The PDK used here is IHP SG13G2 with a modified .lib file: the timing, capacitance and power values were changed, while the .lef, .gds and wire RC files are unchanged. All results below are for the modified .lib, and differ from what the original PDK gives.

### src/rtl/fetch_sequencer.sv
// Multi-cycle fetch controller for the SEQ Y86-64 core: owns the PC and issues one instruction per handshake.
// Optional performance counters are enabled with `define FETCH_PERF_CNT_EN.
module fetch_sequencer #(
  parameter logic [63:0] RESET_PC = 64'h0
) (
  input  logic        clk,
  input  logic        rst_n,
  output logic [63:0] pc,
  input  logic [3:0]  f_icode,
  input  logic [3:0]  f_ifun,
  input  logic [63:0] f_valC,
  input  logic [63:0] f_valP,
  input  logic [3:0]  f_stat,
  output logic        d_valid,
  input  logic        d_ready,
  output logic [3:0]  d_icode,
  output logic [3:0]  d_ifun,
  output logic [3:0]  d_stat,
  output logic [63:0] d_valC,
  output logic [63:0] d_valP,
  output logic [63:0] d_pc,
  input  logic        redirect_valid,
  input  logic [63:0] redirect_pc,
  output logic        halted,
  output logic [31:0] instr_count,
  output logic [31:0] stall_count
);

  localparam logic [1:0] FETCH        = 2'd0;
  localparam logic [1:0] ISSUE        = 2'd1;
  localparam logic [1:0] WAIT_RESOLVE = 2'd2;
  localparam logic [1:0] HALT         = 2'd3;

  localparam logic [3:0] ICODE_JXX  = 4'h7;
  localparam logic [3:0] ICODE_CALL = 4'h8;
  localparam logic [3:0] ICODE_RET  = 4'h9;

  logic [1:0] state;
  logic       handshake;

  assign d_valid   = (state == ISSUE);
  assign halted    = (state == HALT);
  assign handshake = d_valid && d_ready;

  always_ff @(posedge clk or negedge rst_n) begin
    if (!rst_n) begin
      state   <= FETCH;
      pc      <= RESET_PC;
      d_icode <= '0;
      d_ifun  <= '0;
      d_stat  <= '0;
      d_valC  <= '0;
      d_valP  <= '0;
      d_pc    <= '0;
    end else begin
      case (state)
        FETCH: begin
          d_icode <= f_icode;
          d_ifun  <= f_ifun;
          d_stat  <= f_stat;
          d_valC  <= f_valC;
          d_valP  <= f_valP;
          d_pc    <= pc;
          state   <= ISSUE;
        end
        ISSUE: begin
          if (d_ready) begin
            // Status outranks control flow: a faulting instruction never redirects the PC.
            if (d_stat != 4'h0) begin
              state <= HALT;
            end else if (d_icode == ICODE_CALL ||
                         (d_icode == ICODE_JXX && d_ifun == 4'h0)) begin
              pc    <= d_valC;
              state <= FETCH;
            end else if (d_icode == ICODE_JXX || d_icode == ICODE_RET) begin
              state <= WAIT_RESOLVE;
            end else begin
              pc    <= d_valP;
              state <= FETCH;
            end
          end
        end
        WAIT_RESOLVE: begin
          if (redirect_valid) begin
            pc    <= redirect_pc;
            state <= FETCH;
          end
        end
        default: state <= HALT;
      endcase
    end
  end

`ifdef FETCH_PERF_CNT_EN
  logic [31:0] instr_cnt;
  logic [31:0] stall_cnt;

  // Counters stop on their own in HALT: no handshake and no stall cycles occur there.
  always_ff @(posedge clk or negedge rst_n) begin
    if (!rst_n) begin
      instr_cnt <= '0;
      stall_cnt <= '0;
    end else begin
      if (handshake)
        instr_cnt <= instr_cnt + 32'd1;
      if ((state == ISSUE && !d_ready) || state == WAIT_RESOLVE)
        stall_cnt <= stall_cnt + 32'd1;
    end
  end

  assign instr_count = instr_cnt;
  assign stall_count = stall_cnt;
`else
  assign instr_count = '0;
  assign stall_count = '0;
`endif

endmodule

### config.mk
export PLATFORM = ihp-sg13g2
export DESIGN_NAME = fetch_sequencer
export DESIGN_NICKNAME = d
export VERILOG_FILES = /design/src/rtl/fetch_sequencer.sv
export SDC_FILE = /design/constraint.sdc
export NUM_CORES = 1
export LEC_CHECK = 0
export BUFFER_PORTS_ARGS = -buffer_cell sg13g2_buf_2
export CAP_MARGIN = 40
export CORE_ASPECT_RATIO = 0.75
export CORE_UTILIZATION = 50
export CTS_CLUSTER_SIZE = 7
export DETAILED_ROUTE_END_ITERATION = 10
export GPL_TIMING_DRIVEN = 0
export LIB_FILES = /design/modified/sg13g2_stdcell_typ_1p20V_25C.lib
export PLACE_DENSITY = 0.9
export SYNTH_ARGS = -nofsm -noshare
export SYNTH_HDL_FRONTEND = slang
export SYNTH_SLANG_ARGS = --single-unit
### constraint.sdc
create_clock -name clk -period 2.25 [get_ports clk]
set_clock_uncertainty 0.15 [all_clocks]
set_input_delay 0.45 -clock clk [delete_from_list [all_inputs] [get_ports clk]]
set_output_delay 0.45 -clock clk [all_outputs]
set_load 0.02 [all_outputs]
### ihp-sg13g2_excerpts/config.mk
# Some lines of ihp-sg13g2/config.mk
# The design's config.mk overrides what is set with ?=.
export DONT_USE_CELLS += \
sg13g2_lgcp_1 \
sg13g2_sighold \
sg13g2_slgcp_1 \
sg13g2_dfrbp_2
export IO_PLACER_V ?= Metal2
export IO_PLACER_H ?= Metal3
export CORE_MARGIN ?= 17.5
export PLACE_DENSITY ?= 0.65
export MIN_ROUTING_LAYER    ?= Metal2
export MAX_ROUTING_LAYER    ?= Metal5
### ihp-sg13g2_excerpts/tech.lef
# Some lines of ihp-sg13g2/lef/sg13g2_tech.lef
LAYER Metal1
  TYPE ROUTING ;
  DIRECTION HORIZONTAL ;
  PITCH 0.42 ;
  WIDTH 0.16 ;
END Metal1
LAYER Metal2
  TYPE ROUTING ;
  DIRECTION VERTICAL ;
  PITCH 0.48 ;
  WIDTH 0.20 ;
END Metal2
LAYER Metal3
  TYPE ROUTING ;
  DIRECTION HORIZONTAL ;
  PITCH 0.42 ;
  WIDTH 0.20 ;
END Metal3
LAYER Metal4
  TYPE ROUTING ;
  DIRECTION VERTICAL ;
  PITCH 0.48 ;
  WIDTH 0.20 ;
END Metal4
LAYER Metal5
  TYPE ROUTING ;
  DIRECTION HORIZONTAL ;
  PITCH 0.42 ;
  WIDTH 0.20 ;
END Metal5
# Some lines of ihp-sg13g2/lef/sg13g2_stdcell.lef
SITE CoreSite
  CLASS CORE ;
  SIZE 0.48 BY 3.78 ;
END CoreSite
### ihp-sg13g2_excerpts/setRC.tcl
# Some lines of ihp-sg13g2/setRC.tcl
# Resistance in kohm and capacitance in pF, per um of wire. Final timing uses extracted values instead.
set_layer_rc -layer Metal2 -resistance 2.53519E-03 -capacitance 1.69121E-04
set_layer_rc -layer Metal3 -resistance 1.54329E-03 -capacitance 1.82832E-04
set_layer_rc -layer Metal4 -resistance 6.31424E-04 -capacitance 1.66454E-04
set_layer_rc -layer Metal5 -resistance 6.84051E-04 -capacitance 8.57431E-05
set_wire_rc -signal -resistance 2.07259E-03 -capacitance 1.73072E-04
set_wire_rc -clock -resistance 2.48603E-03 -capacitance 1.44812E-04
### ihp-sg13g2_excerpts/modified/cells.lib
/* Modified .lib (not the original IHP SG13G2 values) */
/* Excerpt of the modified library that the flow read. Cells: for some kinds of gate, the type with
   the most total area after synthesis (run 1). Some cells of the worst setup path after synthesis
   (run 1) are included. Delay tables are given for some arcs of that path, cut to the rows and
   columns near its slews and loads. Of an arc's conditions, only those that set its delay on the
   path are kept. Further tables are examples, with their first few index points only. Everything
   else is left out. */
/* /design/modified/sg13g2_stdcell_typ_1p20V_25C.lib (modified) */
library (sg13g2_stdcell_typ_1p20V_25C) {
  delay_model : table_lookup;
  capacitive_load_unit (1,pf);
  leakage_power_unit : "1pW";
  time_unit : "1ns";
  voltage_unit : "1V";
  nom_voltage : 1.2;
  power_lut_template (POWER_7x7ds1) {
    variable_1 : input_transition_time;
    variable_2 : total_output_net_capacitance;
  }
  lu_table_template (TIMING_DELAY_7x7ds1) {
    variable_1 : input_net_transition;
    variable_2 : total_output_net_capacitance;
  }
  power_lut_template (passive_POWER_7x1ds1) {
    variable_1 : input_transition_time;
  }
  cell (sg13g2_a22oi_1) {
    area : 10.8486;
    cell_leakage_power : 224.961;
    pin (Y) {
      direction : "output";
      function : "!((A1*A2)+(B1*B2))";
      timing () {
        related_pin : "A1";
        timing_sense : negative_unate;
        timing_type : combinational;
        cell_rise (TIMING_DELAY_7x7ds1) {
          index_1 ("0.0186, 0.0966");
          index_2 ("0.001, 0.0234, 0.039");
          values ( \
            "0.0843575, 0.289458, 0.430156", \
            "0.127964, 0.341415, 0.482695" \
          );
        }
      }
    }
    pin (A1) {
      direction : "input";
      capacitance : 0.002576;
      rise_capacitance : 0.00255687;
      fall_capacitance : 0.00259512;
    }
    pin (A2) {
      direction : "input";
      capacitance : 0.00256942;
      rise_capacitance : 0.00261206;
      fall_capacitance : 0.00252679;
    }
    pin (B1) {
      direction : "input";
      capacitance : 0.00252143;
      rise_capacitance : 0.00263529;
      fall_capacitance : 0.00240758;
    }
    pin (B2) {
      direction : "input";
      capacitance : 0.00250277;
      rise_capacitance : 0.0025554;
      fall_capacitance : 0.00245016;
    }
  }
  cell (sg13g2_and4_1) {
    area : 14.5152;
    cell_leakage_power : 288.627;
    pin (X) {
      direction : "output";
      function : "(A*B*C*D)";
      timing () {
        related_pin : "A";
        timing_sense : positive_unate;
        timing_type : combinational;
        cell_rise (TIMING_DELAY_7x7ds1) {
          index_1 ("0.0186, 0.0966, 0.174");
          index_2 ("0.001, 0.0234, 0.039");
          values ( \
            "0.176364, 0.304808, 0.375438", \
            "0.222983, 0.35249, 0.422995", \
            "0.261059, 0.391987, 0.462962" \
          );
        }
      }
    }
    pin (A) {
      direction : "input";
      capacitance : 0.00191951;
      rise_capacitance : 0.00190868;
      fall_capacitance : 0.00193034;
    }
    pin (B) {
      direction : "input";
      capacitance : 0.00202159;
      rise_capacitance : 0.00204951;
      fall_capacitance : 0.00199366;
    }
    pin (C) {
      direction : "input";
      capacitance : 0.00201786;
      rise_capacitance : 0.00205333;
      fall_capacitance : 0.0019824;
    }
    pin (D) {
      direction : "input";
      capacitance : 0.00202431;
      rise_capacitance : 0.00206742;
      fall_capacitance : 0.0019812;
    }
  }
  cell (sg13g2_buf_1) {
    area : 7.2576;
    cell_leakage_power : 157.753;
    pin (X) {
      direction : "output";
      function : "A";
    }
    pin (A) {
      direction : "input";
      capacitance : 0.00192388;
      rise_capacitance : 0.00194882;
      fall_capacitance : 0.00189894;
    }
  }
  cell (sg13g2_buf_16) {
    area : 45.36;
    pin (X) {
      direction : "output";
      function : "A";
      timing () {
        related_pin : "A";
        timing_sense : positive_unate;
        timing_type : combinational;
        cell_rise (TIMING_DELAY_7x7ds1) {
          index_1 ("0.0186, 0.0966, 0.174");
          index_2 ("0.001, 0.3744, 0.624");
          values ( \
            "0.077238, 0.17932, 0.240124", \
            "0.129182, 0.232911, 0.293587", \
            "0.162876, 0.269387, 0.329794" \
          );
        }
      }
    }
    pin (A) {
      direction : "input";
      capacitance : 0.0144924;
      rise_capacitance : 0.0147354;
      fall_capacitance : 0.0142494;
    }
  }
  cell (sg13g2_dfrbpq_1) {
    area : 48.9888;
    cell_leakage_power : 883.193;
    pin (Q) {
      direction : "output";
      function : "IQ";
      timing () {
        related_pin : "CLK";
        timing_sense : non_unate;
        timing_type : rising_edge;
        cell_fall (TIMING_DELAY_7x7ds1) {
          index_1 ("0.0186, 0.0966, 0.174");
          index_2 ("0.001, 0.0234, 0.039");
          values ( \
            "0.148114, 0.200753, 0.233982", \
            "0.184218, 0.236979, 0.270339", \
            "0.20849, 0.261223, 0.294546" \
          );
        }
      }
    }
    pin (CLK) {
      direction : "input";
      capacitance : 0.00232653;
      rise_capacitance : 0.00249425;
      fall_capacitance : 0.00213085;
      internal_power () {
        rise_power (passive_POWER_7x1ds1) {
          index_1 ("0.0186, 0.0966");
          values ( \
            "0.0202156, 0.0195087" \
          );
        }
      }
    }
    pin (D) {
      direction : "input";
      capacitance : 0.00119248;
      rise_capacitance : 0.00118401;
      fall_capacitance : 0.00120096;
    }
    pin (RESET_B) {
      direction : "input";
      capacitance : 0.00427279;
      rise_capacitance : 0.00428114;
      fall_capacitance : 0.00426584;
    }
    ff (IQ,IQN) {
      clear : "RESET_B'";
      clocked_on : "CLK";
      next_state : "D";
    }
  }
  cell (sg13g2_inv_1) {
    area : 5.4432;
    cell_leakage_power : 158.768;
    pin (Y) {
      direction : "output";
      function : "!(A)";
      timing () {
        related_pin : "A";
        timing_sense : negative_unate;
        timing_type : combinational;
        cell_rise (TIMING_DELAY_7x7ds1) {
          index_1 ("0.0186, 0.0966, 0.174");
          index_2 ("0.001, 0.0234, 0.039");
          values ( \
            "0.0312583, 0.129043, 0.194768", \
            "0.0605468, 0.193616, 0.26196", \
            "0.0751781, 0.244766, 0.32108" \
          );
        }
      }
    }
    pin (A) {
      direction : "input";
      capacitance : 0.00229396;
      rise_capacitance : 0.00233536;
      fall_capacitance : 0.00225257;
    }
  }
  cell (sg13g2_mux2_1) {
    area : 18.144;
    cell_leakage_power : 369.509;
    pin (X) {
      direction : "output";
      function : "(!S*A0)+(S*A1)";
      timing () {
        related_pin : "S";
        timing_sense : negative_unate;
        timing_type : combinational;
        when : "(A0 * !A1)";
        cell_fall (TIMING_DELAY_7x7ds1) {
          index_1 ("0.0186, 0.0966");
          index_2 ("0.001, 0.0234");
          values ( \
            "0.12336, 0.182169", \
            "0.153073, 0.211817" \
          );
        }
      }
      internal_power () {
        related_pin : "S";
        rise_power (POWER_7x7ds1) {
          index_1 ("0.0186, 0.0966, 0.174");
          index_2 ("0.001, 0.0234, 0.039");
          values ( \
            "0.0109829, 0.0114434, 0.0114767", \
            "0.0108724, 0.0113095, 0.0113802", \
            "0.0108346, 0.0111861, 0.0112607" \
          );
        }
      }
    }
    pin (A0) {
      direction : "input";
      capacitance : 0.00194638;
      rise_capacitance : 0.00197611;
      fall_capacitance : 0.00191666;
    }
    pin (A1) {
      direction : "input";
      capacitance : 0.00201923;
      rise_capacitance : 0.00204883;
      fall_capacitance : 0.00198962;
    }
    pin (S) {
      direction : "input";
      capacitance : 0.00353522;
      rise_capacitance : 0.00356761;
      fall_capacitance : 0.00350282;
    }
  }
  cell (sg13g2_nand2b_2) {
    area : 14.5152;
    pin (Y) {
      direction : "output";
      function : "!(!A_N*B)";
      timing () {
        related_pin : "B";
        timing_sense : negative_unate;
        timing_type : combinational;
        cell_fall (TIMING_DELAY_7x7ds1) {
          index_1 ("0.174, 0.3294");
          index_2 ("0.001, 0.0468, 0.078");
          values ( \
            "0.0771116, 0.264006, 0.355634", \
            "0.0974275, 0.336259, 0.443169" \
          );
        }
      }
    }
    pin (A_N) {
      direction : "input";
      capacitance : 0.00178174;
      rise_capacitance : 0.00180799;
      fall_capacitance : 0.0017555;
    }
    pin (B) {
      direction : "input";
      capacitance : 0.00454868;
      rise_capacitance : 0.00462379;
      fall_capacitance : 0.00447358;
    }
  }
  cell (sg13g2_nand3_1) {
    area : 9.072;
    cell_leakage_power : 214.475;
    pin (Y) {
      direction : "output";
      function : "!(A*B*C)";
      internal_power () {
        related_pin : "C";
        rise_power (POWER_7x7ds1) {
          index_1 ("0.0186, 0.0966, 0.174");
          index_2 ("0.001, 0.0234, 0.039");
          values ( \
            "0.00232837, 0.00234017, 0.00230095", \
            "0.00211818, 0.00223454, 0.0022288", \
            "0.00217747, 0.0021787, 0.00221017" \
          );
        }
      }
    }
    pin (A) {
      direction : "input";
      capacitance : 0.00233261;
      rise_capacitance : 0.00236175;
      fall_capacitance : 0.00230348;
    }
    pin (B) {
      direction : "input";
      capacitance : 0.00243769;
      rise_capacitance : 0.00252308;
      fall_capacitance : 0.0023523;
    }
    pin (C) {
      direction : "input";
      capacitance : 0.00241313;
      rise_capacitance : 0.0025112;
      fall_capacitance : 0.00231505;
    }
  }
  cell (sg13g2_nor2_2) {
    area : 10.8864;
    pin (Y) {
      direction : "output";
      function : "!(A+B)";
      timing () {
        related_pin : "B";
        timing_sense : negative_unate;
        timing_type : combinational;
        cell_rise (TIMING_DELAY_7x7ds1) {
          index_1 ("0.0186, 0.0966");
          index_2 ("0.001, 0.0234, 0.039");
          values ( \
            "0.0366519, 0.117194, 0.17107", \
            "0.0608702, 0.157226, 0.212311" \
          );
        }
      }
    }
    pin (A) {
      direction : "input";
      capacitance : 0.00435249;
      rise_capacitance : 0.0043182;
      fall_capacitance : 0.00438678;
    }
    pin (B) {
      direction : "input";
      capacitance : 0.00420324;
      rise_capacitance : 0.00431334;
      fall_capacitance : 0.00409313;
    }
  }
  cell (sg13g2_nor2b_1) {
    area : 9.072;
    cell_leakage_power : 333.46;
    pin (Y) {
      direction : "output";
      function : "!(A+!B_N)";
    }
    pin (A) {
      direction : "input";
      capacitance : 0.00219261;
      rise_capacitance : 0.00224803;
      fall_capacitance : 0.00213718;
    }
    pin (B_N) {
      direction : "input";
      capacitance : 0.00169945;
      rise_capacitance : 0.0017221;
      fall_capacitance : 0.0016768;
    }
  }
  cell (sg13g2_o21ai_1) {
    area : 9.072;
    cell_leakage_power : 291.272;
    pin (Y) {
      direction : "output";
      function : "!((A1+A2)*B1)";
      timing () {
        related_pin : "A2";
        timing_sense : negative_unate;
        timing_type : combinational;
        cell_rise (TIMING_DELAY_7x7ds1) {
          index_1 ("0.0186, 0.0966");
          index_2 ("0.001, 0.0234");
          values ( \
            "0.0924044, 0.341855", \
            "0.138878, 0.398147" \
          );
        }
      }
    }
    pin (A1) {
      direction : "input";
      capacitance : 0.00333783;
      rise_capacitance : 0.00342954;
      fall_capacitance : 0.00324613;
    }
    pin (A2) {
      direction : "input";
      capacitance : 0.00330719;
      rise_capacitance : 0.00349226;
      fall_capacitance : 0.00312212;
    }
    pin (B1) {
      direction : "input";
      capacitance : 0.00317753;
      rise_capacitance : 0.00326662;
      fall_capacitance : 0.00308844;
    }
  }
  cell (sg13g2_or4_1) {
    area : 14.5152;
    cell_leakage_power : 347.505;
    pin (X) {
      direction : "output";
      function : "(A+B+C+D)";
      timing () {
        related_pin : "A";
        timing_sense : positive_unate;
        timing_type : combinational;
        cell_fall (TIMING_DELAY_7x7ds1) {
          index_1 ("0.0186, 0.0966");
          index_2 ("0.001, 0.0234");
          values ( \
            "0.247812, 0.363478", \
            "0.282638, 0.398276" \
          );
        }
      }
    }
    pin (A) {
      direction : "input";
      capacitance : 0.00258785;
      rise_capacitance : 0.00260102;
      fall_capacitance : 0.00257468;
    }
    pin (B) {
      direction : "input";
      capacitance : 0.00249715;
      rise_capacitance : 0.00253225;
      fall_capacitance : 0.00246206;
    }
    pin (C) {
      direction : "input";
      capacitance : 0.00246439;
      rise_capacitance : 0.00251537;
      fall_capacitance : 0.00241342;
    }
    pin (D) {
      direction : "input";
      capacitance : 0.00238229;
      rise_capacitance : 0.00248657;
      fall_capacitance : 0.00227801;
    }
  }
  cell (sg13g2_tielo) {
    area : 7.2576;
    cell_leakage_power : 104.126;
    pin (L_LO) {
      direction : "output";
      function : "0";
    }
  }
}
The following results are with the modified .lib, not the original.
== Cells and area after synthesis (run 1), for the excerpt's cell types ==
Cells by type
  dfrbpq_1: count 270, total area 13227.0 um^2
  mux2_1: count 267, total area 4844.4 um^2
  nand3_1: count 192, total area 1741.8 um^2
  a22oi_1: count 65, total area 705.2 um^2
  buf_1: count 97, total area 704.0 um^2
  buf_16: count 8, total area 362.9 um^2
  nor2b_1: count 5, total area 45.4 um^2
  or4_1: count 2, total area 29.0 um^2
  o21ai_1: count 3, total area 27.2 um^2
  and4_1: count 1, total area 14.5 um^2
  nand2b_2: count 1, total area 14.5 um^2
  nor2_2: count 1, total area 10.9 um^2
  tielo: count 1, total area 7.3 um^2
  inv_1: count 1, total area 5.4 um^2
  other types (11): count 51, total area 504.4 um^2
  all cells: count 965, total area 22243.9 um^2

== Slew, load and delay along the worst setup path after synthesis (run 1) ==
Ideal clock, no wire load.
Launch
  path kind: reg-to-reg
  launch clock arrival: 0.0000 ns
Arc by arc
  dfrbpq_1: pins CLK->Q, transitions rise->fall, input slew 0.0000 ns, fanout 1, load capacitance 0.0142 pF, cell delay 0.1706 ns
  buf_16: pins A->X, transitions fall->fall, input slew 0.0504 ns, fanout 9, load capacitance 0.0203 pF, cell delay 0.1127 ns
  or4_1: pins A->X, transitions fall->fall, input slew 0.0289 ns, fanout 1, load capacitance 0.0031 pF, cell delay 0.2634 ns
  o21ai_1: pins A2->Y, transitions fall->rise, input slew 0.0566 ns, fanout 3, load capacitance 0.0089 pF, cell delay 0.2046 ns
  nand2b_2: pins B->Y, transitions rise->fall, input slew 0.2003 ns, fanout 1, load capacitance 0.0041 pF, cell delay 0.0938 ns
  nor2_2: pins B->Y, transitions fall->rise, input slew 0.0696 ns, fanout 1, load capacitance 0.0147 pF, cell delay 0.1082 ns
  buf_16: pins A->X, transitions rise->rise, input slew 0.1001 ns, fanout 10, load capacitance 0.1027 pF, cell delay 0.1590 ns
  buf_16: pins A->X, transitions rise->rise, input slew 0.0584 ns, fanout 10, load capacitance 0.0357 pF, cell delay 0.1133 ns
  mux2_1: pins S->X, transitions rise->fall, input slew 0.0340 ns, fanout 1, load capacitance 0.0012 pF, cell delay 0.1298 ns
End of the path
  data arrival time: 1.3553 ns
  data required time: 1.9842 ns
  slack: 0.6289 ns

The following results are with the modified .lib, not the original.
==> results of run 1 <==
[per-layer routing]
| metal | track usage | share of wire | vias up |
|---|---|---|---|
| Metal5 | 0 | 0.00057 | - |
| Metal1 | - | - | 5050 |
| Metal4 | 0.00549 | 0.042 | 10 |
| Metal3 | 0.223 | 0.44 | 441 |
| Metal2 | 0.352 | 0.52 | 5170 |
[state kept, by name, summed over array words and instances (netlist names)]
| signal | count |
|---|---|
| d_icode | 4 |
| d_ifun | 4 |
| d_pc | 64 |
| d_stat | 4 |
| d_valC | 64 |
| d_valP | 64 |
| pc | 64 |
| state | 2 |
[critical path: stages, from the launching register on]
cell      delay, ns
dfrbpq_1       0.20
buf_16         0.11
buf_2          0.15
nand2b_1       0.13
and4_1         0.19
buf_4          0.13
buf_8          0.14
buf_4          0.13
buf_2          0.17
a22oi_1        0.17
nand3_1        0.22
mux2_1         0.14
[where the power goes]
part / internal (µW) / switching (µW)
clock network: 4040 / 1310
registers: 11800 / 0
logic: 168 / 154
total: 16000 / 1470
[layout make-up]
class                      instances  area (µm²)
timing repair buffer             600        5500
sequential                       270       13200
multi-input combinational        554        7590
tie                               64         464
buffer                           139        1430
fill                            1812       12900
inverter                           1        5.44
clock buffer                      50        2050
[worst max path at each step]
| stage | start | endpoint | depth (start not counted) |
|---|---|---|---|
| after global routing | state[1] | pc[57] | 11 |
| after CTS | d_ifun[2] | pc[5] | 9 |
| after floorplan | state[1] | pc[0] | 8 |
| after global placement | rst_n | d_pc[21] | 1 |
| after detailed placement | state[1] | pc[37] | 11 |
| final | state[1] | pc[10] | 11 |
[cell usage after synthesis, drive strengths merged]
cell type	count	area share
dfrbpq	270	0.59
mux2	267	0.22
nand3	192	0.078
buf	139	0.064
a22oi	65	0.032
nand2b	5	0.0023
nor2b	5	0.0020
a21oi	3	0.0012
nand2	3	0.00098
nor2	3	0.0011
o21ai	3	0.0012
or4	2	0.0013
and2	1	0.00041
and4	1	0.00065
inv	1	0.00024
nand3b	1	0.00057
nor3	1	0.00041
or2	1	0.00041
or3	1	0.00057
tielo	1	0.00033
[cells by family after synthesis]
family,synth area share
multiplexers,0.218
AND/OR/NAND/NOR,0.0891
buffers and inverters,0.0640
other,0.000326
AO/OA/AOI/OAI,0.0341
flip-flops,0.595
[through the flow]
step / setup slack [ns] / power, µW / utilization / cell area (µm²)
floorplan: 0.629 / 12100 / - / 22700
global placement: -2.41 / 12400 / 0.626 / 27000
detailed placement: -0.916 / 12300 / 0.647 / 27900
CTS: 0.00386 / 17500 / 0.698 / 30100
global route: -0.00588 / 17700 / 0.701 / 30300
finish: 0.0943 / 17500 / 0.701 / 30300
[repair_timing]
item                                   CTS  global route
pin swaps                                1             4
setup buffers                            1             1
gates resized for setup                 51            38
endpoints found under the hold margin    0             0
setup endpoints to repair              166           159
==> impl_metrics.env, run 1 <==
export IMPL_outcome="finished clean"
export IMPL_cts_buffers=48
export IMPL_htree_levels=3
export IMPL_fin_cells=1678
export IMPL_fin_setup_tns_ns=0
export IMPL_placedCellCount=1626
export IMPL_grt_first_pass_wirelength_um=97100
export IMPL_worstHoldStart="f_valP[26]"
export IMPL_rsz0062_at_grt="true"
export IMPL_core_um2=43200
export IMPL_antenna_found_initial=0
export IMPL_via_per_inst=6.36
export IMPL_synthCells=965
export IMPL_slew_headroom=0.866
export IMPL_gp_congestion=0.619
export IMPL_ios=542
export IMPL_die_y_um=218
export IMPL_p_leak_uw=1.85
export IMPL_reg2reg_depth=11
export IMPL_ant_nets=0
export IMPL_synth_area_um2=22200
export IMPL_dieArea_um2=60600
export IMPL_fanout_violations=0
export IMPL_worst_hold_path_num_cells=2
export IMPL_drc=0
export IMPL_routed_wl_um=68100
export IMPL_reg2reg_from="state[1]"
export IMPL_wl_metal2_um=35500
export IMPL_yosys_register_bits=270
export IMPL_wl_metal3_um=29700
export IMPL_ir_drop_mv=25.9
export IMPL_drv_cap=0
export IMPL_cellPowerDensity_nw_per_um2=579
export IMPL_synth_seq_area_share=0.595
export IMPL_r2r_end="pc[10]"
export IMPL_setup_viol_count_final=0
export IMPL_track_usage=0.142
export IMPL_worstMarginPinSlew_ns=0.336
export IMPL_crit_arrival_ns=2.32
export IMPL_avgSynthCellArea_um2=23.1
export IMPL_max_freq_mhz=464
export IMPL_finalCritPeriodShare=0.958
export IMPL_ys_types=25
export IMPL_holdPathEnd="d_valP[26]"
export IMPL_drv_slew=0
export IMPL_nWellTaps=0
export IMPL_cp_end_kind="flop"
export IMPL_globalRouteOverflowTotal=0
export IMPL_dp_hpwl_um=54700
export IMPL_antenna_cells=0
export IMPL_drive_above_1_share=0.378
export IMPL_rows=47
export IMPL_clockRootBuffer="buf_8"
export IMPL_clkLatencyLatePin_ns=0.43
export IMPL_clockBufferDepth=3
export IMPL_port_buffers=477
export IMPL_num_vias=10700
export IMPL_first_iter_violations=839
export IMPL_hold_buffers=0
export IMPL_hold_viol=0
export IMPL_cp_data_required_time_ns=2.42
export IMPL_layout_common_cells="buf_2 (546), dfrbpq_1 (270), mux2_1 (267)"
export IMPL_start_util=0.516
export IMPL_period_minus_slack_ns=2.16
export IMPL_cts_sinks=270
export IMPL_die_w_um=279
export IMPL_min_delay_path_class="input port to flop"
export IMPL_synthToLayoutAreaGrowth_pct=36.0
export IMPL_first_pass_iters=5
export IMPL_crit_fanout=8
export IMPL_synth_warnings=1
export IMPL_holdWs_ns=0.0667
export IMPL_startpoint_type="flop"
export IMPL_wl_per_cell_um=40.6
export IMPL_metal4_length_um=2870
export IMPL_grt_max_degree=9
export IMPL_r2r_setup_slack_ns=0.09
export IMPL_fin_nets=1886
export IMPL_grt_pass1_vias=11000
export IMPL_layout_commonest_cell="buf_2"
export IMPL_cts_tree="done"
export IMPL_clk_pin_slew_ns=0.04
export IMPL_crit_type="flop to flop"
Note: power is estimated with default switching activity, not from simulation.
==> inputs of run 2 (changes only) <==
- BUFFER_PORTS_ARGS: -buffer_cell sg13g2_buf_2 -> -buffer_cell sg13g2_buf_4
The following results are with the modified .lib, not the original.
==> impl_metrics.env, run 2 (synthesis gave the netlist of run 1 again) <==
export IMPL_outcome="finished clean"
export IMPL_layout_commonest_cell="buf_4"
export IMPL_drv_cap=0
export IMPL_clockBufferDepth=3
export IMPL_fin_cells=1677
export IMPL_cts_buffers=48
export IMPL_crit_chain="or4_1, or3_1, buf_2, buf_4, buf_2, buf_2, nand3_1, nand3_1, mux2_1"
export IMPL_p_seq_frac=0.672
export IMPL_crit_type="flop to flop"
export IMPL_p_sw_frac=0.0839
export IMPL_cp_data_required_time_ns=2.41
export IMPL_rsz0062_at_grt="false"
export IMPL_grt_pass1_vias=10900
export IMPL_ant_nets=0
export IMPL_holdWs_ns=0.0650
export IMPL_cp_end_kind="flop"
export IMPL_crit_arrival_ns=2.34
export IMPL_antenna_cells=0
export IMPL_cp_startpoint="d_ifun[1]"
export IMPL_ios=542
export IMPL_reg2reg_from="d_ifun[1]"
export IMPL_postLayoutCellArea_um2=32800
export IMPL_globalRouteOverflowTotal=0
export IMPL_critical_path_max_stage_delay_ns=0.39
export IMPL_clockRootBuffer="buf_8"
export IMPL_start_util=0.516
export IMPL_crit_top_cell="buf_2"
export IMPL_drv_slew=0
export IMPL_crit_buf_inv=4
export IMPL_clk_pin_slew_ns=0.04
export IMPL_htree_levels=3
export IMPL_crit_family="simple AND/OR/NAND/NOR gates"
export IMPL_p_clk_frac=0.304
export IMPL_switchingPower_uw=1480
export IMPL_track_usage=0.145
export IMPL_hold_buffers=0
export IMPL_first_pass_iters=4
export IMPL_min_delay_path_class="input port to flop"
export IMPL_ir_drop_mv=6.20
export IMPL_grt_first_pass_wirelength_um=98200
export IMPL_nWellTaps=0
export IMPL_cts_sinks=270
export IMPL_crit_fanout=8
export IMPL_cts_tree="done"
export IMPL_num_vias=10500
export IMPL_drc=0
export IMPL_cellPowerDensity_nw_per_um2=538
export IMPL_p_leak_uw=1.69
export IMPL_gp_congestion=0.619
export IMPL_worstHoldStart="f_valP[56]"
export IMPL_finalCritPeriodShare=0.968
export IMPL_dp_hpwl_um=55500
export IMPL_port_buffers=477
export IMPL_placedCellCount=1626
export IMPL_intPower_uw=16200
export IMPL_fin_nets=1885
export IMPL_antenna_found_initial=0
export IMPL_clkLatencyLatePin_ns=0.43
export IMPL_wl_per_cell_um=41.3
export IMPL_via_per_inst=6.29
export IMPL_setup_viol_count_final=0
export IMPL_grt_max_degree=9
export IMPL_slew_headroom=0.852
export IMPL_worstMarginPinSlew_ns=0.370
export IMPL_dieArea_um2=60600
export IMPL_fanout_violations=0
export IMPL_hold_viol=0
export IMPL_routed_wl_um=69300
export IMPL_layout_common_cells="buf_4 (494), dfrbpq_1 (270), mux2_1 (267)"
export IMPL_max_freq_mhz=459
export IMPL_drive_above_1_share=0.371
export IMPL_synthToLayoutAreaGrowth_pct=47.4
export IMPL_combPwrFrac=0.024
export IMPL_rows=47
export IMPL_period_minus_slack_ns=2.18
export IMPL_placed_area_um2=30500
export IMPL_startpoint_type="flop"
export IMPL_first_iter_violations=680
export IMPL_die_y_um=218
export IMPL_core_um2=43200
export IMPL_cp_slowest_cell="or4_1"
export IMPL_die_w_um=279
-- run 2: power groups by stage --
| stage | Clock, µW | Combinational, µW | Sequential, µW |
|---|---|---|---|
| 6_report | 5360 | 428 | 11800 |
| 5_1_grt | 5520 | 450 | 11800 |
| 4_1_cts | 5360 | 413 | 11800 |
| 3_5_place_dp | 0 | 410 | 12000 |
| 3_3_place_gp | 0 | 375 | 12000 |
| 2_1_floorplan | 0 | 69.8 | 12000 |
-- run 2: layout make-up --
class	count	area, µm²
clock buffers	50	2050
plain buffers	139	1420
fillers	1585	10400
multi-input cells	554	7590
tie cells	64	464
flip-flops and latches	270	13200
repair buffers	599	8030
inverters	1	5.44
-- run 2: through the flow --
stage               total power, µW  utilization  TNS (ns)  setup slack (ns)
floorplan                     12100            -         0             0.629
CTS                           17600        0.758         0          0.000137
finish                        17600        0.760         0            0.0714
detailed placement            12400        0.707    -74.36            -0.953
global route                  17800        0.760         0           0.00334
global placement              12400        0.687   -151.89            -0.649
-- run 2: path summary, 6_finish.rpt --
kind | endpoint | slack [ns] | cells past startpoint
setup / recovery | pc[33] | 0.07 | 9
hold / removal | d_valP[56] | 0.07 | 2
setup reg to reg | pc[33] | 0.07 | 9
hold reg to reg | d_pc[45] | 0.14 | 1
max in group asynchronous | d_valP[39] | 0.32 | 6
min in group asynchronous | d_valC[63] | 0.61 | 3
-- run 2: metal layers --
metal / track usage / wire (µm) / up-vias
Metal1: - / - / 5050
Metal4: 0.00268 / 2380 / 6
Metal2: 0.363 / 36400 / 5133
Metal3: 0.229 / 30400 / 360
Metal5: 0 / 53 / -
-- run 2: timing repair --
action,CTS,global route
gates resized for setup,45,24
pin swaps,1,3
setup buffers,1,0
setup endpoints to repair,150,148
gates cloned,0,0
